===== src/rtl/pipe_pkg.sv =====
// rtl/pipe_pkg.sv - shared FSM encoding and stage-control bundle layout for the pipeline hazard controller
package pipe_pkg;

    localparam int REG_W = 5;

    typedef enum logic [1:0] {
        INIT     = 2'd0,
        RUN      = 2'd1,
        MEM_WAIT = 2'd2,
        HALT     = 2'd3
    } state_t;

    // Stage-control bundle bit positions, MSB first: {PC, IFID, IDEX, EXMEM, MEMWB}.
    // The PC has only an enable, so clear vectors stop at STG_IFID.
    localparam int STG_N     = 5;
    localparam int STG_PC    = 4;
    localparam int STG_IFID  = 3;
    localparam int STG_IDEX  = 2;
    localparam int STG_EXMEM = 1;
    localparam int STG_MEMWB = 0;

    typedef logic [STG_N-1:0] stage_en_t;
    typedef logic [STG_N-2:0] stage_clr_t;

endpackage


===== src/rtl/hazard_detect.sv =====
// rtl/hazard_detect.sv - combinational load-use comparator between the ID and EX stages
module hazard_detect
    import pipe_pkg::*;
#(
    parameter int REG_W = pipe_pkg::REG_W
) (
    input  logic [REG_W-1:0] ID_Rs,
    input  logic [REG_W-1:0] ID_Rt,
    input  logic             ID_UsesRt,
    input  logic [REG_W-1:0] EX_Rt,
    input  logic             EX_ReadMem,
    input  logic             EX_WriteReg,
    output logic             LoadUse
);

    logic ex_loads_reg;
    logic rs_hit;
    logic rt_hit;

    // $zero is never a real dependency, so a load targeting it never stalls.
    assign ex_loads_reg = EX_ReadMem && EX_WriteReg && (EX_Rt != '0);
    assign rs_hit       = (EX_Rt == ID_Rs);
    assign rt_hit       = ID_UsesRt && (EX_Rt == ID_Rt);
    assign LoadUse      = ex_loads_reg && (rs_hit || rt_hit);

endmodule


===== src/rtl/hazard_ctrl.sv =====
// rtl/hazard_ctrl.sv - pipeline stall/flush FSM with memory-wait timeout trap and saturating stall counter
module hazard_ctrl
    import pipe_pkg::*;
#(
    parameter int REG_W       = pipe_pkg::REG_W,
    parameter int MEM_TIMEOUT = 255,
    parameter int TO_W        = 8,
    parameter int CNT_W       = 16
) (
    input  logic             clk,
    input  logic             rst,
    input  logic [REG_W-1:0] ID_Rs,
    input  logic [REG_W-1:0] ID_Rt,
    input  logic             ID_UsesRt,
    input  logic [REG_W-1:0] EX_Rt,
    input  logic             EX_ReadMem,
    input  logic             EX_WriteReg,
    input  logic             MEM_Branch,
    input  logic             MEM_Zero,
    input  logic             MEM_Req,
    input  logic             MEM_Ready,
    output logic             PC_En,
    output logic             IFID_En,
    output logic             IFID_Clr,
    output logic             IDEX_En,
    output logic             IDEX_Clr,
    output logic             EXMEM_En,
    output logic             EXMEM_Clr,
    output logic             MEMWB_En,
    output logic             MEMWB_Clr,
    output logic             Trap,
    output logic [CNT_W-1:0] StallCnt
);

    localparam logic [TO_W-1:0] TO_LIM = TO_W'(MEM_TIMEOUT);
    localparam logic [TO_W-1:0] TO_ONE = TO_W'(1);

    state_t          state;
    state_t          next_state;
    logic [TO_W-1:0] to_cnt;
    logic [TO_W-1:0] next_to;
    logic            set_trap;
    logic            load_use;
    logic            mem_stall;
    logic            br_taken;
    logic            stall_evt;
    stage_en_t       en;
    stage_clr_t      clr;

    hazard_detect #(
        .REG_W (REG_W)
    ) u_detect (
        .ID_Rs       (ID_Rs),
        .ID_Rt       (ID_Rt),
        .ID_UsesRt   (ID_UsesRt),
        .EX_Rt       (EX_Rt),
        .EX_ReadMem  (EX_ReadMem),
        .EX_WriteReg (EX_WriteReg),
        .LoadUse     (load_use)
    );

    assign mem_stall = MEM_Req && !MEM_Ready;
    assign br_taken  = MEM_Branch && MEM_Zero;

    always_comb begin
        next_state = state;
        next_to    = to_cnt;
        set_trap   = 1'b0;
        en         = '0;
        clr        = '0;
        unique case (state)
            INIT: begin
                en          = '1;
                en[STG_PC]  = 1'b0;
                clr         = '1;
                next_state  = RUN;
            end
            RUN: begin
                if (mem_stall) begin
                    // Freeze everything upstream of MEM; MEM/WB takes a bubble.
                    en[STG_MEMWB]  = 1'b1;
                    clr[STG_MEMWB] = 1'b1;
                    next_to        = TO_ONE;
                    if (TO_ONE >= TO_LIM) begin
                        next_state = HALT;
                        set_trap   = 1'b1;
                    end else begin
                        next_state = MEM_WAIT;
                    end
                end else if (br_taken) begin
                    en              = '1;
                    clr[STG_IFID]   = 1'b1;
                    clr[STG_IDEX]   = 1'b1;
                    clr[STG_EXMEM]  = 1'b1;
                end else if (load_use) begin
                    en             = '1;
                    en[STG_PC]     = 1'b0;
                    en[STG_IFID]   = 1'b0;
                    clr[STG_IDEX]  = 1'b1;
                end else begin
                    en = '1;
                end
            end
            MEM_WAIT: begin
                if (MEM_Ready) begin
                    // Release cycle: branch/load-use are re-evaluated once back in RUN.
                    en         = '1;
                    next_state = RUN;
                end else begin
                    en[STG_MEMWB]  = 1'b1;
                    clr[STG_MEMWB] = 1'b1;
                    next_to        = to_cnt + TO_ONE;
                    if (next_to >= TO_LIM) begin
                        next_state = HALT;
                        set_trap   = 1'b1;
                    end
                end
            end
            HALT: begin
                en  = '0;
                clr = '0;
            end
            default: begin
                next_state = INIT;
            end
        endcase
        if (!rst) begin
            en  = '0;
            clr = '1;
        end
    end

    assign PC_En     = en[STG_PC];
    assign IFID_En   = en[STG_IFID];
    assign IDEX_En   = en[STG_IDEX];
    assign EXMEM_En  = en[STG_EXMEM];
    assign MEMWB_En  = en[STG_MEMWB];
    assign IFID_Clr  = clr[STG_IFID];
    assign IDEX_Clr  = clr[STG_IDEX];
    assign EXMEM_Clr = clr[STG_EXMEM];
    assign MEMWB_Clr = clr[STG_MEMWB];

    assign stall_evt = !en[STG_PC] && ((state == RUN) || (state == MEM_WAIT));

    always_ff @(posedge clk or negedge rst) begin
        if (!rst) begin
            state    <= INIT;
            to_cnt   <= '0;
            Trap     <= 1'b0;
            StallCnt <= '0;
        end else begin
            state  <= next_state;
            to_cnt <= next_to;
            if (set_trap) begin
                Trap <= 1'b1;
            end
            if (stall_evt && (StallCnt != '1)) begin
                StallCnt <= StallCnt + 1'b1;
            end
        end
    end

endmodule


===== config.mk =====
export PLATFORM = ihp-sg13g2
export DESIGN_NAME = hazard_ctrl
export DESIGN_NICKNAME = d
export VERILOG_FILES = /design/src/rtl/pipe_pkg.sv /design/src/rtl/hazard_detect.sv /design/src/rtl/hazard_ctrl.sv
export SDC_FILE = /design/constraint.sdc
export NUM_CORES = 1
export LEC_CHECK = 0
export BUFFER_PORTS_ARGS = -buffer_cell sg13g2_buf_2
export CAP_MARGIN = 30
export CELL_PAD_IN_SITES_DETAIL_PLACEMENT = 2
export CELL_PAD_IN_SITES_GLOBAL_PLACEMENT = 2
export CORE_ASPECT_RATIO = 0.9
export CORE_MARGIN = 24
export CORE_UTILIZATION = 36
export CTS_CLUSTER_DIAMETER = 60
export CTS_CLUSTER_SIZE = 8
export DETAILED_ROUTE_END_ITERATION = 10
export GPL_ROUTABILITY_DRIVEN = 1
export GPL_TIMING_DRIVEN = 0
export PLACE_DENSITY = 0.83
export SLEW_MARGIN = 40
export SYNTH_ARGS = -nofsm -noshare
export SYNTH_HDL_FRONTEND = slang
export SYNTH_SLANG_ARGS = --single-unit

===== constraint.sdc =====
create_clock -name clk -period 3.7 [get_ports clk]
set_input_delay 0.555 -clock clk [delete_from_list [all_inputs] [get_ports clk]]
set_output_delay 0.555 -clock clk [all_outputs]
set_load 0.05 [all_outputs]

==> out/metrics.yaml, run 1 <==
path_max_fanout: 3
synth_cell_types: 29
grt_pass1_vias: 1700
die_w_um: 143
layout_setup_ws_ns: 1.53
drv_fanout: 0
cts_tree: "done"
h-tree-depth: 2
vias_per_cell: 6.08
worst_ep_required_time_ns: 3.14
cts.sinks: 27
post_route_cells_drive_above_1_share_pct: 24.0
place_congestion: 0.465
grt_pass1_wl_um: 11500
clkSlewWorstSetupHoldPaths_ns: 0.05
core_sq_um: 7900
grt.total_usage_pct: 5.37
rows: 22
skew_ns: 0.00593
place_ws_ns: 1.51
critPathSlowestCell: "a221oi_1"
drc_errors: 0
grt_max_degree: 9
drt_iter0_markers: 93
synth_comb_area_leader: "simple AND/OR/NAND/NOR gates"
ys.flop_type: "dfrbpq_1"
slew_viol_final: 0
tightest_slew_ns: 0.285
fin_crit_ns: 2.17
synth_area_sq_um: 2950
hold_viol_final: 0
cts_buffers: 5
r2r_slack_ns: 2.06
synth.largest_area_cell: "dfrbpq_1"
first_pass_iters: 4
io_pins: 50
path_cells: "buf_2 > xor2_1 > nor4_2 > a22oi_1 > nand2b_1 > a221oi_1 > a21oi_1 > buf_2"
clock-root-buffer: "buf_4"
synth.net_count: 206
path_common_cell: "buf_2"
fmax_mhz: 461
whs_ns: 0.285
maxCapViolations: 0
power_density_nw_per_um2: 195
setup-tns-final_ns: 0
ys.warnings.count: 1
fin_nets: 271
dieArea_sq_um: 19200
cp-end-kind: "output port"
cts_setup_buffers: 0
holdPathStages: 1
dp_cells: 240
numPortBuffers: 48
start_util_pct: 37.4
setup_viol: 0
area.growth.synth_to_final_pct: 19.8
drt_wl_total_um: 7360
synth_compound_area_share_pct: 13.9
syn-mean-instance-area_sq_um: 16.2
diodes: 0
power_leakage_nw: 279
cp.arrival_ns: 1.62
synthTopCellsByArea: "dfrbpq_1 (45%), xor2_1 (11%), a221oi_1 (6.4%), nor2_1 (4.2%), nand2_1 (3.9%)"
antenna_found_initial: 0
ys_seq_elements: 27
slowest_delay_ns: 0.20
cts_buffer_depth: 2
insertion_delay_ns: 0.20
rsz0062_at_grt: "false"
yosysSeqAreaShare_pct: 44.8
postCtsResizedCells: 0
hp-class: "flip-flop to flip-flop"
wire_per_inst_um: 29.9
final_util_pct: 44.8
die_h_um: 134
grt-ovfl-total: 0
ff2ff_path_depth: 9
synth-xor-area-share_pct: 13.3
worstSetupPathType: "primary input to output port"
min_period_over_period_pct: 58.7
vdd_drop_max_uv: 2090
synth-simple-area-share_pct: 21.7
status: "completed"
ant_nets: 0
startpoint_type: "primary input"
netlist.area_leader.share_pct: 44.8
synthMuxAreaShare_pct: 1.84
synthesis.instances: 182
dp_hpwl_um: 6010
slew_headroom_pct: 88.6
tap-cell-count: 0
cts-hold-fix-buffers: 0
final_cells: 246
routed-via-count: 1495
[where the power goes]
part / switching (W) / total (W) / internal [W]
Clock: 0.0000606 / 0.000112 / 0.0000508
Combinational: 0.0000708 / 0.000110 / 0.0000388
Sequential: 0.0000284 / 0.000468 / 0.000439
[registers in the layout, summed over array words and instances, names as in the netlist]
| register | flops |
|---|---|
| to_cnt | 8 |
| Trap | 1 |
| StallCnt | 16 |
| state | 2 |
[worst paths after layout]
check | from | end
worst max register to register | state[0] | StallCnt[5]
worst min register to register | Trap | Trap
max in group asynchronous | rst | to_cnt[2]
min in group asynchronous | rst | StallCnt[0]
worst min-delay path | Trap | Trap
worst max-delay path | EX_Rt[1] | IFID_En
[worst max-delay path: cells and delay by family]
| family | cells | cell delay (ns) |
|---|---|---|
| AOI/OAI and AO/OA | 3 | 0.41 |
| buffers and inverters | 2 | 0.22 |
| xor gates and xnor gates | 1 | 0.12 |
| and+or+nand+nor | 2 | 0.30 |
[per-layer routing]
layer	vias to the layer above	track usage [%]	routed length, um
Metal1	789	-	-
Metal2	679	14.2	4360
Metal3	27	7.93	2880
Metal4	0	0	120
Metal5	-	0	0
[area by class of cell]
| type | count | area [sq um] |
|---|---|---|
| multi-input combinational | 138 | 1500 |
| buffer | 8 | 83.5 |
| timing repair buffer | 58 | 508 |
| sequential | 27 | 1320 |
| clock buffer | 5 | 72.6 |
| fill | 550 | 4360 |
| clock inverter | 1 | 5.44 |
| inverter | 9 | 49.0 |
[cells in the mapped netlist (2+ instances only)]
library cell  number
and2_1             4
a21oi_1           10
mux2_1             3
or2_1              2
a22oi_1            3
xnor2_1            4
nor2_1            17
nand3_1            6
buf_1              5
nand2_1           16
inv_1              9
o21ai_1            8
nand2b_2           2
nand4_1            6
a221oi_1          13
a21o_1             2
nand2b_1           7
dfrbpq_1          27
xor2_1            23
nor3_1             4
nor2b_1            3
[cells in the final DEF, fill, tap and decap left out]
master,Yosys,final
inv_1,9,10
and2_1,4,4
or2_1,2,2
nand2b_1,7,7
buf_8,1,1
buf_2,1,49
nand2_1,16,16
nand4_1,6,6
mux2_1,3,3
and4_1,1,1
xnor2_1,4,4
and3_1,1,1
a21oi_1,10,10
nor4_2,1,1
a221oi_1,13,13
nand3_1,6,6
a21o_1,2,2
a22oi_1,3,3
buf_4,1,6
xor2_1,23,23
nor4_1,1,1
nor2_1,17,17
nand3b_1,1,1
o21ai_1,8,8
dfrbpq_1,27,27
buf_1,5,15
nor3_1,4,4
nor2b_1,3,3
nand2b_2,2,2
[cells by family after synthesis]
group / after synthesis
XOR/XNOR: 27
flip-flops: 27
AO/OA/AOI/OAI: 36
buffers and inverters: 17
AND/OR/NAND/NOR: 72
multiplexers: 3
[per-stage QoR]
step           total power [W]  instance area, sq um
4_1_cts               0.000697                  3540
2_1_floorplan         0.000536                  2950
6_report              0.000689                  3540
3_3_place_gp          0.000578                  3390
3_5_place_dp          0.000585                  3460
5_1_grt               0.000716                  3540
(Power assumes the default switching activity.)
==> run 2: changes to the inputs <==
--- a/config.mk
+++ b/config.mk
@@ -5,19 +5,20 @@
 export SDC_FILE = /design/constraint.sdc
 export NUM_CORES = 1
 export LEC_CHECK = 0
+export ABC_AREA = 1
 export BUFFER_PORTS_ARGS = -buffer_cell sg13g2_buf_2
 export CAP_MARGIN = 30
 export CELL_PAD_IN_SITES_DETAIL_PLACEMENT = 2
 export CELL_PAD_IN_SITES_GLOBAL_PLACEMENT = 2
 export CORE_ASPECT_RATIO = 0.9
 export CORE_MARGIN = 24
-export CORE_UTILIZATION = 36
+export CORE_UTILIZATION = 29
 export CTS_CLUSTER_DIAMETER = 60
 export CTS_CLUSTER_SIZE = 8
 export DETAILED_ROUTE_END_ITERATION = 10
 export GPL_ROUTABILITY_DRIVEN = 1
 export GPL_TIMING_DRIVEN = 0
-export PLACE_DENSITY = 0.83
+export PLACE_DENSITY = 0.73
 export SLEW_MARGIN = 40
 export SYNTH_ARGS = -nofsm -noshare
 export SYNTH_HDL_FRONTEND = slang
==> constraint.sdc (replaced) <==
create_clock -name clk -period 1.85 [get_ports clk]
set_input_delay 0.2775 -clock clk [delete_from_list [all_inputs] [get_ports clk]]
set_output_delay 0.2775 -clock clk [all_outputs]
set_load 0.05 [all_outputs]
==> run 2 against run 1 <==
Sequential share of layout area is 2.6 points lower. Hold slack better by 0.0028 ns. Clock skew is 0.00077 ns higher. Sequential cell count stayed put. Critical path type is now flip-flop to flip-flop.
==> out/metrics.yaml, run 2 <==
numPortBuffers: 49  # +2.1%
cts-hold-fix-buffers: 0  # unchanged
ys.warnings.count: 1  # unchanged
status: "completed"
synthesis.instances: 223  # +23%
reg.largest.list: "StallCnt: 16 flops, to_cnt: 8 flops, state: 2 flops"
cts.sinks: 27  # unchanged
hold_viol_final: 0  # unchanged
final_cell_mix: "buf_2 (54), inv_1 (34), nand2_1 (31), dfrbpq_1 (24), buf_1 (23)"
clock-root-buffer: "buf_4"
fmax_mhz: 589
grt-ovfl-total: 0  # unchanged
syn-mean-instance-area_sq_um: 13.8  # -15%
synth.net_count: 247  # +20%
maxCapViolations: 0  # unchanged
switching_share_pct: 33.6  # +10 points
rsz0062_at_grt: "false"
cts_buffer_depth: 2  # unchanged
synth_cell_types: 23  # -21%
netlist.area_leader.share_pct: 43.0  # -1.7 points
placed_cell_area_sq_um: 3590  # +3.7%
yosysMostFrequentCell: "inv_1"
start_util_pct: 30.0  # -7.4 points
dp_hpwl_um: 6110  # +1.7%
ys.flop_type: "dfrbpq_1"
drc_errors: 0  # unchanged
clkSlewWorstSetupHoldPaths_ns: 0.06  # about the same
fin_crit_ns: 1.70
diodes: 0  # unchanged
p_clk_share_pct: 12.7  # -3.5 points
final_common_cell: "buf_2"
postLayoutCellArea_sq_um: 3820  # +7.9%
drt_wl_total_um: 7720  # +4.9%
io_pins: 50  # unchanged
routed-via-count: 1650  # +10%
skew_ns: 0.00669  # +0.000767 ns
seqPwrFrac_pct: 51.4  # -17 points
cts_buffers: 5  # unchanged
hp-class: "flip-flop to flip-flop"
grt.total_usage_pct: 4.59  # -0.77 points
drv_fanout: 0  # unchanged
h-tree-depth: 2  # unchanged
grt_pass1_wl_um: 12000  # +4.6%
tightest_slew_ns: 0.293  # +0.00788 ns
worstSetupPathType: "flip-flop to flip-flop"
synthTopCellsByArea: "dfrbpq_1 (43%), nand2_2 (7.8%), nand2_1 (7.3%), nand3_1 (6.5%), inv_1 (5.8%)"
wire_per_inst_um: 25.4  # -15%
tap-cell-count: 0  # unchanged
setup_viol: 0  # unchanged
vdd_drop_max_uv: 4280  # +100%
netSwitchingPower_w: 0.000669  # +320%
p_total_w: 0.00199  # +190%
fin_nets: 327  # +21%
worst_ep_required_time_ns: 1.93  # -1.21 ns
grt_pass1_vias: 1834  # +7.9%
first_pass_iters: 4  # unchanged
ys_seq_elements: 27  # unchanged
final_cells: 304  # +24%
regMostFlops: "StallCnt"
die_h_um: 146  # +8.8%
yosysSeqAreaShare_pct: 43.0  # -1.7 points
place_congestion: 0.532  # +14%
vias_per_cell: 5.43  # -11%
grt_max_degree: 9  # unchanged
path_max_fanout: 8  # +5
slew_headroom_pct: 88.3  # -0.31 points
whs_ns: 0.288  # +0.00280 ns
slew_viol_final: 0  # unchanged
die_w_um: 157  # +9.1%
antenna_found_initial: 0  # unchanged
ant_nets: 0  # unchanged
dieArea_sq_um: 22800  # +19%
synth_top_cells_by_count: "inv_1 (33), nand2_1 (31), dfrbpq_1 (27), nand2_2 (22), nand3_1 (22)"
synth.largest_area_cell: "dfrbpq_1"
core_sq_um: 10300  # +30%
power_density_nw_per_um2: 520  # +170%
cp.arrival_ns: 1.78  # +0.16 ns
min_period_over_period_pct: 91.8
post_route_cells_drive_above_1_share_pct: 30.3  # +6.3 points
rows: 25  # +14%
dp_cells: 281  # +17%
cts_tree: "done"
cp-end-kind: "flip-flop"
power_leakage_nw: 409  # +47%
largest_register_ff_count: 16  # unchanged
startpoint_type: "flip-flop"
area.growth.synth_to_final_pct: 24.3
synth_area_sq_um: 3070  # +4.1%
insertion_delay_ns: 0.20  # about the same
intPower_w: 0.00132  # +150%
pwr-share-comb_pct: 35.9  # +20 points
drt_iter0_markers: 81  # -13%
run 2: layout make-up:
class	instances	area [sq um]
inverter	33	180
timing repair buffer	73	644
multi-input combinational	158	1520
fill	741	6430
buffer	5	59.9
clock inverter	1	5.44
sequential	27	1330
clock buffer	7	87.1
run 2: critical path, stage by stage (launching register included):
cell and delay (ns):
dfrbpq_2 0.21, nand2_2 0.08, nor3_2 0.11, nand4_1 0.11
buf_2 0.12, nor3_2 0.12, nand3_1 0.12, nor3_2 0.14
nand3_1 0.13, buf_1 0.11, nand2_2 0.07, buf_8 0.10
buf_8 0.09, nand2_2 0.05, nand2_2 0.03
run 2: final timing paths:
check	startpoint	endpoint	slack, ns	cells after the start
setup / recovery	StallCnt[0]	StallCnt[13]	0.15	14
min in group asynchronous	rst	to_cnt[3]	0.42	2
hold reg to reg	Trap	Trap	0.29	2
setup reg to reg	StallCnt[0]	StallCnt[13]	0.15	14
max in group asynchronous	rst	StallCnt[3]	0.84	4
hold / removal	Trap	Trap	0.29	2
run 2: power by group through the flow:
stage	logic [W]	clock network (W)	registers (W)
CTS	0.000679	0.000264	0.00103
floorplan	0.000384	0	0.00109
global placement	0.000627	0	0.00104
finish	0.000714	0.000253	0.00102
detailed placement	0.000666	0	0.00104
global route	0.000778	0.000284	0.00104
run 2: repair_timing:
action,CTS,global route
setup buffers,7,8
resized for setup,3,5
endpoints found under the setup margin,14,14
pin swaps,6,4
run 2: cells by family after synthesis:
| logic type | after synthesis | share of synthesized area (%) |
|---|---|---|
| compound gates | 23 | 7.26 |
| xor+xnor | 15 | 7.08 |
| buf+inv | 38 | 7.79 |
| flops | 27 | 43.0 |
| simple gates | 120 | 34.8 |
run 2: routing by layer:
metal   global-route usage (%)  routed length (um)  vias up
Metal1                       -                   -      892
Metal2                    11.0                4240      749
Metal3                    7.68                3410        9
Metal4                       0                  77        0
Metal5                       0                   0        -
run 2: stage by stage:
step / util, % / setup slack, ns / setup TNS [ns]
after global routing: 37.3 / 0.00337 / 0
after floorplan: - / 0.0167 / 0
after detailed placement: 35.0 / -0.542 / -5.69
after global placement: 34.4 / -0.190 / -2.24
final: 37.3 / 0.152 / 0
after CTS: 36.5 / 0.00740 / 0
==> run 3: changes to the inputs <==
--- a/config.mk
+++ b/config.mk
@@ -19,7 +19,9 @@
 export GPL_ROUTABILITY_DRIVEN = 1
 export GPL_TIMING_DRIVEN = 0
 export PLACE_DENSITY = 0.73
-export SLEW_MARGIN = 40
+export REMOVE_ABC_BUFFERS = 1
+export SKIP_LAST_GASP = 1
+export SLEW_MARGIN = 20
 export SYNTH_ARGS = -nofsm -noshare
 export SYNTH_HDL_FRONTEND = slang
 export SYNTH_SLANG_ARGS = --single-unit
==> run 3 against run 2 <==
Combinational power shrank 11%. Critical path depth shrank 2. Hold slack lost 0.024 ns. Clock power shrank 7.9%. Critical path type unchanged. Largest cell class unchanged. Highest routed layer unchanged.
==> out/metrics.yaml, run 3 (synthesized netlist as in run 2, its figures left out) <==
final_cells: 290  # -4.6%
cts_buffers: 5  # unchanged
rows: 25  # unchanged
largest_register_ff_count: 16  # unchanged
slew_viol_final: 0  # unchanged
antenna_found_initial: 0  # unchanged
seqPwrFrac_pct: 54.2  # +2.8 points
die_h_um: 146  # unchanged
cts-hold-fix-buffers: 0  # unchanged
wl_metal3_um: 3340  # -2.1%
dieArea_sq_um: 22800  # unchanged
setup_viol: 0  # unchanged
netSwitchingPower_w: 0.000640  # -4.2%
dp_cells: 277  # -1.4%
status: "completed"
power_density_nw_per_um2: 515  # -1.0%
metal4_usage_pct: 0  # unchanged
hold_viol_final: 0  # unchanged
maxCapViolations: 0  # unchanged
diodes: 0  # unchanged
final_common_cell: "buf_2"
rsz0062_at_grt: "true"
drc_errors: 0  # unchanged
setup-tns-final_ns: 0  # unchanged
grt.total_usage_pct: 4.68  # +0.083 points
post_route_cells_drive_above_1_share_pct: 29.7  # -0.61 points
metal2_usage_pct: 11.8  # +0.79 points
reg2reg_from: "StallCnt[0]"
worstSetupPathType: "flip-flop to flip-flop"
cts_buffer_depth: 2  # unchanged
wl_metal4_um: 114  # +48%
fin_nets: 315  # -3.7%
io_pins: 50  # unchanged
skew_ns: 0.00306  # -0.00363 ns
grt_max_degree: 9  # unchanged
slew_headroom_pct: 86.9  # -1.4 points
ant_nets: 0  # unchanged
drt_wl_total_um: 7720  # about the same
core_sq_um: 10300  # unchanged
power_leakage_nw: 414  # +1.2%
numPortBuffers: 49  # unchanged
routed-via-count: 1561  # -5.4%
h-tree-depth: 2  # unchanged
r2r_slack_ns: 0.16  # about the same
startpoint_type: "flip-flop"
vdd_drop_max_uv: 4230  # -1.3%
vias_per_cell: 5.38  # -0.83%
use_metal3_pct: 7.35  # -0.33 points
gr-max-usage-layer: "Metal2"
metal2Wirelength_um: 4270  # +0.76%
drt_iter0_markers: 81  # unchanged
place_congestion: 0.498  # -6.2%
final_cell_mix: "buf_2 (51), inv_1 (34), nand2_1 (31), dfrbpq_1 (25)"
grt_pass1_wl_um: 12100  # +0.90%
insertion_delay_ns: 0.20  # about the same
regMostFlops: "StallCnt"
first_pass_iters: 4  # unchanged
dp_hpwl_um: 6210  # +1.6%
clock-root-buffer: "buf_4"
fmax_mhz: 592  # +0.55%
fin_crit_ns: 1.69  # -0.00931 ns
path_max_fanout: 6  # -2
pwr-share-comb_pct: 33.5  # -2.4 points
min_period_over_period_pct: 91.3  # -0.50 points
cts.sinks: 27  # unchanged
r2r-end: "StallCnt[11]"
ff2ff_path_depth: 12  # -2
switching_share_pct: 33.8  # +0.18 points
tightest_slew_ns: 0.328  # +0.0348 ns
worst_ep_required_time_ns: 1.93  # about the same
grt-ovfl-total: 0  # unchanged
cp.arrival_ns: 1.77  # about the same
reg.largest.list: "StallCnt: 16 flops, to_cnt: 8 flops, state: 2 flops"
hp-class: "primary input to asynchronous set/reset pin"
intPower_w: 0.00125  # -5.0%
die_w_um: 157  # unchanged
start_util_pct: 30.0  # unchanged
cp-end-kind: "flip-flop"
cts_tree: "done"
area.growth.synth_to_final_pct: 19.7
wire_per_inst_um: 26.6  # +4.8%
final_util_pct: 35.9  # -1.4 points
tap-cell-count: 0  # unchanged
p_clk_share_pct: 12.3  # -0.4 points
clkSlewWorstSetupHoldPaths_ns: 0.05  # about the same
grt_pass1_vias: 1749  # -4.6%
drv_fanout: 0  # unchanged
==> run 3: cell types whose count changed in the layout (fill, tap and decap cells not counted), sizes merged <==
| cell | previous run | this run |
|---|---|---|
| buf | 85 | 71 |
==> run 3: how the worst max path moves through the flow <==
stage	start	end	slack (ns)	depth (start not counted)
2_1_floorplan	StallCnt[0]	StallCnt[3]	-0.31	10
3_3_place_gp	StallCnt[0]	StallCnt[6]	-0.70	10
3_5_place_dp	StallCnt[0]	StallCnt[4]	-0.37	12
4_1_cts	StallCnt[0]	StallCnt[3]	0.008	12
5_1_grt	StallCnt[0]	StallCnt[11]	-0.02	12
6_report	StallCnt[0]	StallCnt[11]	0.16	12
==> run 3: per-layer routing <==
layer	vias to the layer above	share of wire, %
Metal1	862	-
Metal5	-	0
Metal3	16	43
Metal4	0	1.5
Metal2	683	55
==> run 3: cell type report <==
cell class              count  area, sq um
fillers                   747         6570
multi-input cells         158         1520
flip-flops and latches     27         1330
repair buffers             66          579
inverters                  33          180
clock buffers               5         72.6
clock inverters             1         5.44
==> run 3: worst max-delay path, stage by stage (launching register included) <==
cell and delay [ns]:
dfrbpq_2 0.23, nand2_2 0.09, nor3_2 0.13, nand4_1 0.18, nor3_2 0.14, nand3_1 0.13, nor3_2 0.14, nand3_1 0.12
buf_2 0.14, nand2_2 0.05, buf_2 0.14, nand2_2 0.07, nand2_2 0.03
==> run 3: power by group through the flow <==
stage          Combinational [W]  Clock, W  Sequential, W
2_1_floorplan           0.000350         0        0.00109
3_3_place_gp            0.000595         0        0.00103
3_5_place_dp            0.000635         0        0.00104
4_1_cts                 0.000646  0.000243        0.00102
5_1_grt                 0.000708  0.000266        0.00104
6_report                0.000636  0.000233        0.00103
==> run 3: timing repair <==
| item | CTS | global route |
|---|---|---|
| setup endpoints to repair | 15 | 15 |
| resized for setup | 3 | 4 |
| pin swaps | 4 | 4 |
| setup buffers | 5 | 2 |
==> run 3: metrics by stage <==
step	power (W)	hold WS [ns]	setup WS [ns]	cell area, sq um
2_1_floorplan	0.00144	0.264	-0.307	3010
3_3_place_gp	0.00163	0.276	-0.700	3460
3_5_place_dp	0.00167	0.283	-0.370	3530
4_1_cts	0.00191	0.262	0.00850	3650
5_1_grt	0.00202	0.257	-0.0166	3680
6_report	0.00190	0.264	0.161	3680
